<file path="src/rtl/mem_arbiter_pkg.sv">
// Shared definitions for the SRAM arbiter: FSM state encoding, byte-lane
// constants and the legal strobe-length range.
package mem_arbiter_pkg;

   typedef enum logic [1:0] {
      ST_IDLE,
      ST_ACCESS,
      ST_ERR
   } arb_state_t;

   localparam logic [1:0] LANE0 = 2'd0;
   localparam logic [1:0] LANE1 = 2'd1;
   localparam logic [1:0] LANE2 = 2'd2;
   localparam logic [1:0] LANE3 = 2'd3;

   localparam int WAIT_MIN = 2;
   localparam int WAIT_MAX = 7;
   localparam int CNT_W    = 3;

endpackage

</file>
<file path="src/rtl/mem_byte_lane.sv">
// Little-endian byte-lane steering: byte enables and replicated store data
// on the way out, lane extraction with sign extension on the way in.
module mem_byte_lane
   import mem_arbiter_pkg::*;
(
   input  logic [1:0]  lane,
   input  logic        is_byte,
   input  logic        is_write,
   input  logic [31:0] wdata,
   input  logic [31:0] rdata,
   output logic [3:0]  be_n,
   output logic [31:0] wdata_rep,
   output logic [31:0] rdata_ext
);

   logic [7:0] sel_byte;

   always_comb begin
      sel_byte  = rdata[7:0];
      be_n      = 4'h0;
      wdata_rep = wdata;
      rdata_ext = rdata;
      case (lane)
         LANE0:   sel_byte = rdata[7:0];
         LANE1:   sel_byte = rdata[15:8];
         LANE2:   sel_byte = rdata[23:16];
         default: sel_byte = rdata[31:24];
      endcase
      // Only byte stores narrow the enables; byte loads read the whole word.
      if (is_byte && is_write) begin
         be_n = ~(4'b0001 << lane);
      end
      if (is_byte) begin
         wdata_rep = {4{wdata[7:0]}};
         rdata_ext = {{24{sel_byte[7]}}, sel_byte};
      end
   end

endmodule

</file>
<file path="src/rtl/mem_arbiter.sv">
// Arbitrates one asynchronous SRAM port between instruction fetch and the
// data path; MEM has strict priority and each access is a timed strobe cycle.
module mem_arbiter
   import mem_arbiter_pkg::*;
#(
   parameter int WAIT_CYCLES = 2,
   parameter int ADDR_W      = 20
) (
   input  logic              clk,
   input  logic              rst,
   input  logic              if_req,
   input  logic [31:0]       if_addr,
   output logic [31:0]       if_rdata,
   output logic              if_done,
   input  logic              mem_req,
   input  logic              mem_we,
   input  logic              mem_byte,
   input  logic [31:0]       mem_addr,
   input  logic [31:0]       mem_wdata,
   output logic [31:0]       mem_rdata,
   output logic              mem_done,
   output logic              mem_err,
   output logic [ADDR_W-1:0] ram_addr,
   output logic [31:0]       ram_wdata,
   input  logic [31:0]       ram_rdata,
   output logic              ram_ce_n,
   output logic              ram_oe_n,
   output logic              ram_we_n,
   output logic [3:0]        ram_be_n,
   output logic              busy
);

   localparam int WAIT_EFF = (WAIT_CYCLES < WAIT_MIN) ? WAIT_MIN :
                             (WAIT_CYCLES > WAIT_MAX) ? WAIT_MAX : WAIT_CYCLES;
   localparam logic [CNT_W-1:0] CNT_LOAD = CNT_W'(WAIT_EFF - 1);

   arb_state_t       state, state_next;
   logic [CNT_W-1:0] cnt;
   logic             sel_mem, acc_we, acc_byte;
   logic [1:0]       acc_lane;
   logic             mem_elig, if_elig, mem_misaligned;
   logic             start_mem, start_if;
   logic [1:0]       lane_sel;
   logic             lane_byte, lane_write;
   logic [31:0]      lane_wdata_in;
   logic [3:0]       lane_be_n;
   logic [31:0]      lane_wdata, lane_rdata;
   logic             unused_addr_bits;

   // A requester whose done is high this cycle is withdrawing, not asking again.
   assign mem_elig       = mem_req && !mem_done;
   assign if_elig        = if_req && !if_done;
   assign mem_misaligned = !mem_byte && (mem_addr[1:0] != 2'b00);
   assign busy           = (state != ST_IDLE);
   assign unused_addr_bits = ^{if_addr[1:0], if_addr[31:ADDR_W+2], mem_addr[31:ADDR_W+2]};

   // In IDLE the lane logic looks at the incoming request, otherwise at the latched one.
   assign lane_sel      = (state == ST_IDLE) ? mem_addr[1:0] : acc_lane;
   assign lane_byte     = (state == ST_IDLE) ? mem_byte      : acc_byte;
   assign lane_write    = (state == ST_IDLE) ? mem_we        : acc_we;
   assign lane_wdata_in = mem_wdata;

   mem_byte_lane u_lane (
      .lane      (lane_sel),
      .is_byte   (lane_byte),
      .is_write  (lane_write),
      .wdata     (lane_wdata_in),
      .rdata     (ram_rdata),
      .be_n      (lane_be_n),
      .wdata_rep (lane_wdata),
      .rdata_ext (lane_rdata)
   );

   always_comb begin
      state_next = state;
      start_mem  = 1'b0;
      start_if   = 1'b0;
      ram_ce_n   = 1'b1;
      ram_oe_n   = 1'b1;
      ram_we_n   = 1'b1;
      case (state)
         ST_IDLE: begin
            if (mem_elig) begin
               if (mem_misaligned) begin
                  state_next = ST_ERR;
               end else begin
                  start_mem  = 1'b1;
                  state_next = ST_ACCESS;
               end
            end else if (if_elig) begin
               start_if   = 1'b1;
               state_next = ST_ACCESS;
            end
         end
         ST_ACCESS: begin
            ram_ce_n = 1'b0;
            ram_oe_n = acc_we;
            // The final write cycle releases WE while data is still driven.
            ram_we_n = !(acc_we && (cnt != '0));
            if (cnt == '0) begin
               state_next = ST_IDLE;
            end
         end
         ST_ERR: begin
            state_next = ST_IDLE;
         end
         default: begin
            state_next = ST_IDLE;
         end
      endcase
   end

   always_ff @(posedge clk) begin
      if (rst) begin
         state     <= ST_IDLE;
         cnt       <= '0;
         sel_mem   <= 1'b0;
         acc_we    <= 1'b0;
         acc_byte  <= 1'b0;
         acc_lane  <= 2'b00;
         ram_addr  <= '0;
         ram_wdata <= '0;
         ram_be_n  <= 4'hF;
         if_done   <= 1'b0;
         if_rdata  <= '0;
         mem_done  <= 1'b0;
         mem_err   <= 1'b0;
         mem_rdata <= '0;
      end else begin
         state    <= state_next;
         if_done  <= 1'b0;
         mem_done <= 1'b0;
         mem_err  <= 1'b0;
         if (start_mem) begin
            cnt       <= CNT_LOAD;
            sel_mem   <= 1'b1;
            acc_we    <= mem_we;
            acc_byte  <= mem_byte;
            acc_lane  <= mem_addr[1:0];
            ram_addr  <= mem_addr[ADDR_W+1:2];
            ram_wdata <= lane_wdata;
            ram_be_n  <= lane_be_n;
         end else if (start_if) begin
            cnt       <= CNT_LOAD;
            sel_mem   <= 1'b0;
            acc_we    <= 1'b0;
            acc_byte  <= 1'b0;
            acc_lane  <= LANE0;
            ram_addr  <= if_addr[ADDR_W+1:2];
            ram_be_n  <= 4'h0;
         end
         if (state == ST_ACCESS) begin
            if (cnt != '0) begin
               cnt <= cnt - 1'b1;
            end else if (sel_mem) begin
               mem_done <= 1'b1;
               if (!acc_we) begin
                  mem_rdata <= lane_rdata;
               end
            end else begin
               if_done  <= 1'b1;
               if_rdata <= ram_rdata;
            end
         end
         if (state == ST_ERR) begin
            mem_done <= 1'b1;
            mem_err  <= 1'b1;
         end
      end
   end

endmodule

</file>
<file path="config.mk">
export PLATFORM = asap7
export DESIGN_NAME = mem_arbiter
export DESIGN_NICKNAME = d
export VERILOG_FILES = /design/src/rtl/mem_arbiter_pkg.sv /design/src/rtl/mem_byte_lane.sv /design/src/rtl/mem_arbiter.sv
export SDC_FILE = /design/constraint.sdc
export NUM_CORES = 1
export LEC_CHECK = 0
export ABC_AREA = 1
export BUFFER_PORTS_ARGS = -buffer_cell BUFx2_ASAP7_75t_R
export CORE_ASPECT_RATIO = 1.4
export CORE_UTILIZATION = 49
export CORNER = TC
export CTS_BUF_LIST = BUFx8_ASAP7_75t_R
export CTS_CLUSTER_DIAMETER = 8
export DETAILED_ROUTE_END_ITERATION = 10
export PLACE_DENSITY = 0.8
export SLEW_MARGIN = 15
export SYNTH_ARGS = -nofsm -noshare
export SYNTH_HDL_FRONTEND = slang
export SYNTH_HIERARCHICAL = 1
export SYNTH_MINIMUM_KEEP_SIZE = 0
export SYNTH_SLANG_ARGS = --single-unit
</file>
<file path="constraint.sdc">
# times in ps, capacitances in fF
create_clock -name clk -period 290 [get_ports clk]
set_input_delay 58 -clock clk [delete_from_list [all_inputs] [get_ports clk]]
set_output_delay 58 -clock clk [all_outputs]
set_load 3 [all_outputs]
</file>
==> results.py, run 1 <==
metrics = {
    "floorplan": {
        "fp.dieW_um": 14.7,
        "placementRows": 65,
        "dieArea_um2": 289,
        "start_util_pct": 49.7,
        "io_pins": 261,
        "fp.dieH_um": 19.7,
        "core_um2": 221,
    },
    "setup_path": {
        "regToRegSetupSlack_ps": 0.8,
        "critPathSlowestCell": "DFFHQNx1",
        "arrival_ps": 338,
        "critPathLaunchType": "flop",
        "required_ps": 339,
        "cp_max_fo": 14,
        "worstSetupPathType": "reg -> reg",
        "path_cells": "BUFx3 > AND3x1 > AO21x1 > BUFx6f > INVx8 > AND3x4 > NOR2x2 > BUFx6f > OAI21x1 > OAI21x1 > NOR2x1",
        "r2r_cells": 11,
        "endpoint_kind": "flop",
        "slowest_delay_ps": 55,
    },
    "route": {
        "drtIter0Drc": 84,
        "drc_errors": 0,
        "wl_m2_um": 777,
        "dr_wl_m3_um": 1140,
        "viasPerCell": 6.31,
        "first_pass_iters": 3,
        "routed_wl_um": 2350,
        "drtAntennaViolNets": 0,
        "dr_wl_m4_um": 278,
        "vias": 8010,
        "wl_per_cell_um": 1.85,
    },
    "finish": {
        "final_core_util_pct": 60.6,
        "layout-drive-gt1-share_pct": 36.3,
        "stdcell_count": 1270,
        "fin_area_um2": 134,
        "syn2layout_area_growth_pct": 21.8,
        "nets": 1262,
        "antenna_cells": 0,
    },
    "synth": {
        "synth_commonest_cells": "155 x INVx1, 136 x AOI21x1, 133 x DFFHQNx1",
        "synthTopCellsByArea": "DFFHQNx1 35%, AOI21x1 14%, OAI21x1 14%",
        "syn-instance-count": 899,
        "synth-seq-cells": 133,
        "yosysMostFrequentCell": "INVx1",
        "yosysTopAreaCell": "DFFHQNx1",
        "synth_area_per_cell_um2": 0.122,
        "synth-main-ff-cell": "DFFHQNx1",
        "synth-async-reset-ratio_pct": 0,
        "yosysTopAreaCellShare_pct": 35.3,
        "yosysSeqAreaShare_pct": 35.3,
        "synth_fp_nets": 1033,
        "ys_warn_count": 33,
        "syn_area_um2": 110,
        "synth_cell_types": 27,
    },
    "global_routing": {
        "grt_pass1_wl_um": 3730,
        "grt-ovfl-total": 0,
        "grt_util_all_layers_pct": 10.1,
        "grt_pass1_vias": 7716,
        "grt_max_degree": 51,
    },
    "timing": {
        "finalCritPeriodShare_pct": 99.7,
        "period_needed_ps": 289,
        "clock.fmax_ghz": 3.46,
        "rsz0062_at_grt": "yes",
        "hold_viol_final": 0,
        "skew_ps": 4.39,
        "slew_headroom_pct": 60.2,
        "slew_violations": 0,
        "finalSetupViolations": 0,
        "worst_slew_pin_slew_ps": 127,
        "setup_tns_ps": 0,
    },
    "placed_design": {
        "place_area_um2": 129,
        "portBuffers": 238,
        "hpwl_um": 1850,
        "dp_cells": 1233,
        "gp_congestion": 0.572,
    },
    "pwr": {
        "leakage_nw": 116,
        "power_density_nw_per_um2": 12200,
        "ir_drop_mv": 3.98,
    },
    "clock_tree": {
        "h-tree-depth": 4,
        "cts_tree": "built",
        "clock_latency_ps": 63,
        "hold_buffers": 0,
        "cts_sinks": 133,
        "cts_buffers": 17,
        "clk_pin_slew_ps": 16,
        "clock_path_buffers": 2,
        "root_buffer": "BUFx8",
    },
    "min_path": {
        "hp-class": "in -> reg",
        "hold_path_depth": 3,
    },
    "outcome": {
        "outcome": "finished clean",
    },
    "run": {
        "cap_violations": 0,
    },
}
-- worst max-delay path, delay by kind of cell (launching register included) --
family	cells	cell delay, ps
AOI/OAI and AO/OA	3	54
buffers and inverters	4	88
DFF	1	55
and+or+nand+nor	4	71
-- power breakdown --
part / switching [mW] / internal (mW)
Sequential: 0.0359 / 0.623
Clock: 0.208 / 0.234
Combinational: 0.316 / 0.210
Total: 0.560 / 1.07
-- registers in the layout, summed over array words and instances (netlist names) --
name       cells
ram_wdata     32
acc_byte       1
state          2
if_done        1
cnt            3
mem_done       1
ram_addr      20
acc_we         1
if_rdata      32
mem_err        1
sel_mem        1
acc_lane       2
ram_be_n       4
mem_rdata     32
-- placed cells by master (no fill, tap or decap), types with 2 or more instances in the layout --
| master | synthesis | layout |
|---|---|---|
| AND2x2 | 44 | 44 |
| AND3x1 | 14 | 13 |
| AND3x4 | 1 | 2 |
| AO21x1 | 30 | 29 |
| AOI21x1 | 136 | 136 |
| BUFx10 | 0 | 3 |
| BUFx2 | 31 | 238 |
| BUFx3 | 21 | 21 |
| BUFx4f | 4 | 3 |
| BUFx6f | 9 | 19 |
| BUFx8 | 0 | 19 |
| DFFHQNx1 | 133 | 133 |
| INVx1 | 155 | 155 |
| INVx2 | 2 | 5 |
| INVx3 | 1 | 6 |
| INVx4 | 0 | 4 |
| NAND2x1 | 74 | 74 |
| NAND2x2 | 3 | 3 |
| NAND3x1 | 14 | 14 |
| NOR2x1 | 42 | 41 |
| NOR2x2 | 3 | 4 |
| OA211x2 | 4 | 4 |
| OA21x2 | 35 | 35 |
| OAI21x1 | 131 | 131 |
-- cell type report --
| cell class | count | area (µm²) |
|---|---|---|
| Clock buffer | 19 | 3.32 |
| Inverter | 159 | 7.22 |
| Clock inverter | 12 | 0.787 |
| Tap cell | 130 | 3.79 |
| Sequential cell | 133 | 38.8 |
| Timing Repair Buffer | 284 | 22.9 |
| Multi-Input combinational cell | 533 | 57.0 |
| Fill cell | 1190 | 87.0 |
-- per-stage QoR --
| step | power [mW] | setup slack (ps) | hold WS, ps |
|---|---|---|---|
| finish | 1.63 | 0.807 | 17.1 |
| global route | 1.68 | -11.1 | 11.9 |
| CTS | 1.64 | 1.28 | 13.9 |
| detailed placement | 1.20 | -0.930 | 51.8 |
| global placement | 1.19 | 0.303 | 51.7 |
| floorplan | 1.08 | -12.1 | 50.3 |
-- worst paths after layout --
kind	start	to
setup / recovery	state[0]	mem_rdata[28]
hold / removal	mem_addr[7]	ram_addr[5]
setup reg to reg	state[0]	mem_rdata[28]
hold reg to reg	ram_be_n[0]	ram_be_n[0]
-- per-layer routing --
layer	vias up	GRT usage (%)	part of all wire, %
M1	3301	-	-
M2	4139	19.7	33
M3	430	20.2	49
M4	140	5.51	12
M5	0	4.18	6.3
M6	0	0	0
M7	-	0	0
-- cells by family after synthesis --
group / after synthesis / synth area share, %
buf+inv: 233 / 13.0
compound gates: 336 / 34.4
simple gates: 197 / 17.3
flops: 133 / 35.3
-- what timing repair did --
item	in CTS	in global routing
setup buffers	5	1
pin swaps	1	0
gates resized for setup	5	5
endpoints found under the hold margin	0	0
setup endpoints to repair	2	35
No activity file was read; power rests on OpenSTA's default activity.
==> inputs of run 2 (changes only) <==
Settings changed: CORE_UTILIZATION 49 to 30, PLACE_DENSITY 0.8 to unset.
==> run 2 against run 1 <==
Effect of this change:
- the run now ends with negative setup slack unresolved
- clock-buffer cell count fell by 2
- sequential power barely moved
- fmax fell by 0.38%
- combinational power rose by 4.2%
- critical path depth did not move
- worst hold slack got worse by 4.1 ps
- register-to-register slack barely moved
- final cell count rose by 4.0%
- largest cell class unchanged
==> results.py, run 2 (synthesis gave the netlist of run 1 again) <==
metrics = {
    "outcome": {
        "outcome": "complete, but fails checks",
        "violations": "negative setup slack",
    },
    "floorplan": {
        "core_um2": 362,
        "placementRows": 83,
        "dieArea_um2": 448,
        "start_util_pct": 30.4,
        "fp.dieW_um": 18.2,
        "io_pins": 261,
        "fp.dieH_um": 24.6,
    },
    "finish": {
        "num-fill-cells": 1888,
        "layout-drive-gt1-share_pct": 37.5,
        "biggestRegsByFlops": "if_rdata: 32 flops, mem_rdata: 32 flops, ram_wdata: 32 flops",
        "antenna_cells": 0,
        "final_core_util_pct": 38.0,
        "mostFrequentLayoutCells": "236 x BUFx2, 154 x INVx1, 136 x AOI21x1, 132 x DFFHQNx1, 131 x OAI21x1",
        "final_common_cell": "BUFx2",
        "nets": 1276,
        "syn2layout_area_growth_pct": 25.0,
        "stdcell_count": 1321,
    },
    "setup_path": {
        "endpoint_kind": "flop",
        "path_cells": "BUFx6f > AND3x1 > AO21x1 > BUFx6f > INVx8 > AND3x4 > NOR2x2 > BUFx6f > OAI21x1 > OAI21x1 > NOR2x1",
        "required_ps": 341,
        "critPathSlowestCell": "DFFHQNx2",
        "arrival_ps": 341,
        "slowest_delay_ps": 63,
        "critPathLaunchType": "flop",
        "worstSetupPathType": "reg -> reg",
        "cp_max_fo": 12,
        "critPathMostFrequentCell": "BUFx6f",
    },
    "route": {
        "drtAntennaViolNets": 0,
        "drtIter0Drc": 90,
        "wl_per_cell_um": 2.00,
        "first_pass_iters": 4,
        "drc_errors": 0,
        "vias": 8115,
        "viasPerCell": 6.14,
        "routed_wl_um": 2640,
    },
    "clock_tree": {
        "cts_buffers": 17,
        "clock_latency_ps": 66,
        "clock_path_buffers": 2,
        "cts_tree": "built",
        "cts_sinks": 133,
        "h-tree-depth": 4,
        "root_buffer": "BUFx8",
        "clk_pin_slew_ps": 20,
    },
    "global_routing": {
        "grt_max_degree": 44,
        "grt.busiest_layer": "M2",
        "grt_util_all_layers_pct": 7.37,
        "grt_pass1_vias": 7928,
        "grtUsagem3_pct": 14.0,
        "grt_pass1_wl_um": 4130,
        "grt-ovfl-total": 0,
        "m2_usage_pct": 15.0,
        "grt_use_m4_pct": 3.84,
    },
    "placed_design": {
        "portBuffers": 238,
        "gp_congestion": 0.558,
        "dp_cells": 1282,
        "hpwl_um": 2100,
        "pre_cts_ws_ps": 0.507,
    },
    "min_path": {
        "hp-class": "in -> reg",
    },
    "run": {
        "cap_violations": 0,
    },
    "timing": {
        "worst_slew_pin_slew_ps": 143,
        "whs_ps": 12.9,
        "setup_tns_ps": -0.609,
        "postLayoutSetupSlackWorst_ps": -0.308,
        "slew_violations": 0,
        "slew_headroom_pct": 55.3,
        "finalSetupViolations": 3,
        "hold_viol_final": 0,
        "rsz0062_at_grt": "yes",
        "clock.fmax_ghz": 3.44,
        "skew_ps": 5.77,
        "finalCritPeriodShare_pct": 100,
        "period_needed_ps": 290,
    },
    "pwr": {
        "leakage_nw": 121,
        "ir_drop_mv": 4.62,
        "power_density_nw_per_um2": 12000,
    },
}
-- run 2: final timing paths --
path / slack [ps] / start / to / cells after the start
max: -0.3 / state[0] / mem_rdata[27] / 11
min reg2reg: 52 / ram_be_n[2] / ram_be_n[2] / 1
min: 13 / mem_addr[9] / ram_addr[7] / 3
max reg2reg: -0.3 / state[0] / mem_rdata[27] / 11
-- run 2: report_power, final --
part / switching [mW] / internal (mW) / total (mW)
logic: 0.323 / 0.226 / 0.549
clock network: 0.225 / 0.217 / 0.442
registers: 0.0361 / 0.622 / 0.659
-- run 2: what timing repair did --
| item | in CTS | in global routing |
|---|---|---|
| hold buffers | 0 | 0 |
| pin swaps | 2 | 4 |
| resized for setup | 7 | 18 |
| endpoints found under the setup margin | 2 | 60 |
| setup buffers | 5 | 2 |
-- run 2: metrics by stage --
stage / instance area (µm²) / total power, mW
after floorplan: 110 / 1.08
after global placement: 132 / 1.22
after detailed placement: 132 / 1.22
after CTS: 136 / 1.66
after global routing: 137 / 1.71
final: 137 / 1.65
-- run 2: critical path, delay by kind of cell (launching register included) --
family | cells | cell delay (ps)
simple gates | 4 | 70
flops | 1 | 63
buf+inv | 4 | 84
compound gates | 3 | 53
-- run 2: area by class of cell --
cell class	instances	area [µm²]	share of cell area, %
Inverter	159	7.22	5.26
Multi-Input combinational cell	533	57.5	41.9
Tap cell	166	4.84	3.52
Clock inverter	15	1.11	0.807
Clock buffer	17	2.97	2.17
Timing Repair Buffer	298	24.9	18.1
Sequential cell	133	38.8	28.3
-- run 2: per-layer routing --
metal | share of wire (%) | vias to the layer above | routed length, µm
M2 | 36 | 4228 | 943
M1 | - | 3330 | -
M4 | 10 | 152 | 274
M7 | 0 | - | 0
M6 | 0 | 0 | 0
M5 | 6.6 | 2 | 175
M3 | 47 | 403 | 1250
==> inputs of run 3 (changes only) <==
Settings changed: CTS_BUF_LIST BUFx8_ASAP7_75t_R to unset, RECOVER_POWER set to 50.
==> run 3 against run 2 <==
Effect of this change:
- the run still ends with negative setup slack unresolved
- fmax down 0.39%
- clock skew increased by 1.4 ps
- critical path depth unchanged
- non-clock buffer count up 28
- largest cell class unchanged
==> results.py, run 3 (synthesis gave the netlist of run 1 again) <==
metrics = {
    "pwr": {
        "clock_power_share_pct": 41.6,
        "ir_drop_mv": 5.76,
        "p_seq_share_pct": 31.6,
        "leakage_nw": 131,
        "combPwrFrac_pct": 26.8,
        "power_density_nw_per_um2": 14500,
        "fin_total_pwr_mw": 2.09,
        "swShare_pct": 30.0,
        "p_int_mw": 1.46,
        "switchingPower_mw": 0.628,
    },
    "floorplan": {
        "placementRows": 83,
        "dieArea_um2": 448,
        "fp.dieH_um": 24.6,
        "fp.dieW_um": 18.2,
        "start_util_pct": 30.4,
        "core_um2": 362,
        "io_pins": 261,
    },
    "global_routing": {
        "grt-ovfl-total": 0,
        "grt_pass1_wl_um": 4200,
        "grt_max_degree": 44,
        "grt_util_all_layers_pct": 7.47,
        "grt_pass1_vias": 8084,
    },
    "route": {
        "dr_wl_m3_um": 1270,
        "routed.top_layer": "M5",
        "first_pass_iters": 2,
        "viasPerCell": 6.11,
        "drtIter0Drc": 101,
        "drtAntennaViolNets": 0,
        "drc_errors": 0,
        "routed_wl_um": 2680,
        "vias": 8247,
        "wl_m2_um": 965,
        "dr_wl_m4_um": 263,
        "wl_per_cell_um": 1.98,
    },
    "clock_tree": {
        "cts_buffers": 17,
        "cts_tree": "built",
        "clk_pin_slew_ps": 12,
        "root_buffer": "BUFx8",
        "cts_sinks": 133,
        "clock_path_buffers": 2,
        "clock_latency_ps": 80,
        "h-tree-depth": 4,
    },
    "finish": {
        "layout-drive-gt1-share_pct": 39.1,
        "mostFrequentLayoutCells": "262 x BUFx2, 152 x INVx1, 136 x AOI21x1, 132 x DFFHQNx1, 131 x OAI21x1",
        "syn2layout_area_growth_pct": 31.2,
        "biggestRegsByFlops": "if_rdata: 32 flops, mem_rdata: 32 flops, ram_wdata: 32 flops",
        "nets": 1304,
        "final_common_cell": "BUFx2",
        "fin_area_um2": 144,
        "antenna_cells": 0,
    },
    "timing": {
        "skew_ps": 7.13,
        "clock.fmax_ghz": 3.43,
        "finalSetupViolations": 7,
        "rsz0062_at_grt": "yes",
        "slew_headroom_pct": 53.7,
        "slew_violations": 0,
        "postLayoutSetupSlackWorst_ps": -1.46,
        "hold_viol_final": 0,
        "worst_slew_pin_slew_ps": 148,
        "finalCritPeriodShare_pct": 101,
        "period_needed_ps": 291,
    },
    "setup_path": {
        "worstSetupPathType": "reg -> reg",
        "critPathLaunchType": "flop",
        "required_ps": 353,
        "cp_max_fo": 12,
        "arrival_ps": 354,
        "endpoint_kind": "flop",
        "regToRegSetupSlack_ps": -1,
    },
    "placed_design": {
        "hpwl_um": 2100,
        "place_area_um2": 132,
        "portBuffers": 238,
        "gp_congestion": 0.558,
    },
    "outcome": {
        "outcome": "complete, but fails checks",
        "violations": "negative setup slack",
    },
    "run": {
        "cap_violations": 0,
    },
    "min_path": {
        "hp-class": "in -> reg",
    },
}
-- run 3: cell count changes in the layout (fill, tap and decap cells not counted) --
cell     before  now
INVx1       154  152
BUFx16f       0   16
BUFx24        0    5
INVx2         4    2
BUFx2       236  262
BUFx4f        3    2
BUFx10        0    2
BUFx3        24   26
BUFx6f       34   36
INVx4         6    1
BUFx12f       1    2
BUFx8        17    1
-- run 3: worst max-delay path, stage by stage (launching register included) --
cell and delay, ps:
DFFHQNx2 62, BUFx6f 24, AND3x1 16, AO21x1 24, BUFx6f 23, INVx8 10, AND3x4 27, NOR2x2 15
BUFx6f 27, OAI21x1 17, OAI21x1 12, NOR2x1 12
-- run 3: layout make-up --
class,instances,area (µm²)
Multi-Input combinational cell,533,57.5
Sequential cell,133,38.8
Timing Repair Buffer,326,27.2
Fill cell,1858,218
Clock inverter,6,0.467
Tap cell,166,4.84
Inverter,159,7.22
Clock buffer,26,8.05
-- run 3: repair_timing --
item / 4_1_cts / 5_1_grt
hold endpoints to repair: 24 / 1
pin swaps: 4 / 6
setup endpoints to repair: 5 / 60
hold buffers: 24 / 1
resized for setup: 12 / 21
setup buffers: 8 / 2
-- run 3: path summary, 6_finish.rpt --
| check | from | endpoint | depth (start not counted) |
|---|---|---|---|
| max | state[0] | mem_rdata[31] | 11 |
| min | mem_wdata[3] | ram_wdata[3] | 3 |
| max reg2reg | state[0] | mem_rdata[31] | 11 |
| min reg2reg | ram_be_n[2] | ram_be_n[2] | 1 |
-- run 3: per-layer routing --
metal,up-vias,track usage [%]
M3,413,14.4
M7,-,0
M5,0,3.64
M6,0,0
M2,4294,15.2
M1,3386,-
M4,154,3.61
-- run 3: power groups by stage --
stage               clock network, mW  logic [mW]  registers, mW
floorplan                           0       0.409          0.674
global placement                    0       0.539          0.678
detailed placement                  0       0.541          0.679
CTS                             0.881       0.557          0.663
global route                    0.901       0.591          0.665
finish                          0.870       0.561          0.662
-- run 3: stage by stage --
stage	setup TNS, ps	hold WS (ps)	setup WS [ps]	utilization [%]	instances
3_5_place_dp	0	52.4	0.507	36.4	1282
4_1_cts	-7.05	0.0494	-2.11	39.5	1346
5_1_grt	-354	0.910	-14.0	39.8	1349
3_3_place_gp	0	51.9	1.85	36.4	1282
2_1_floorplan	-277	50.3	-12.1	-	899
6_report	-6.07	4.27	-1.46	39.8	1349
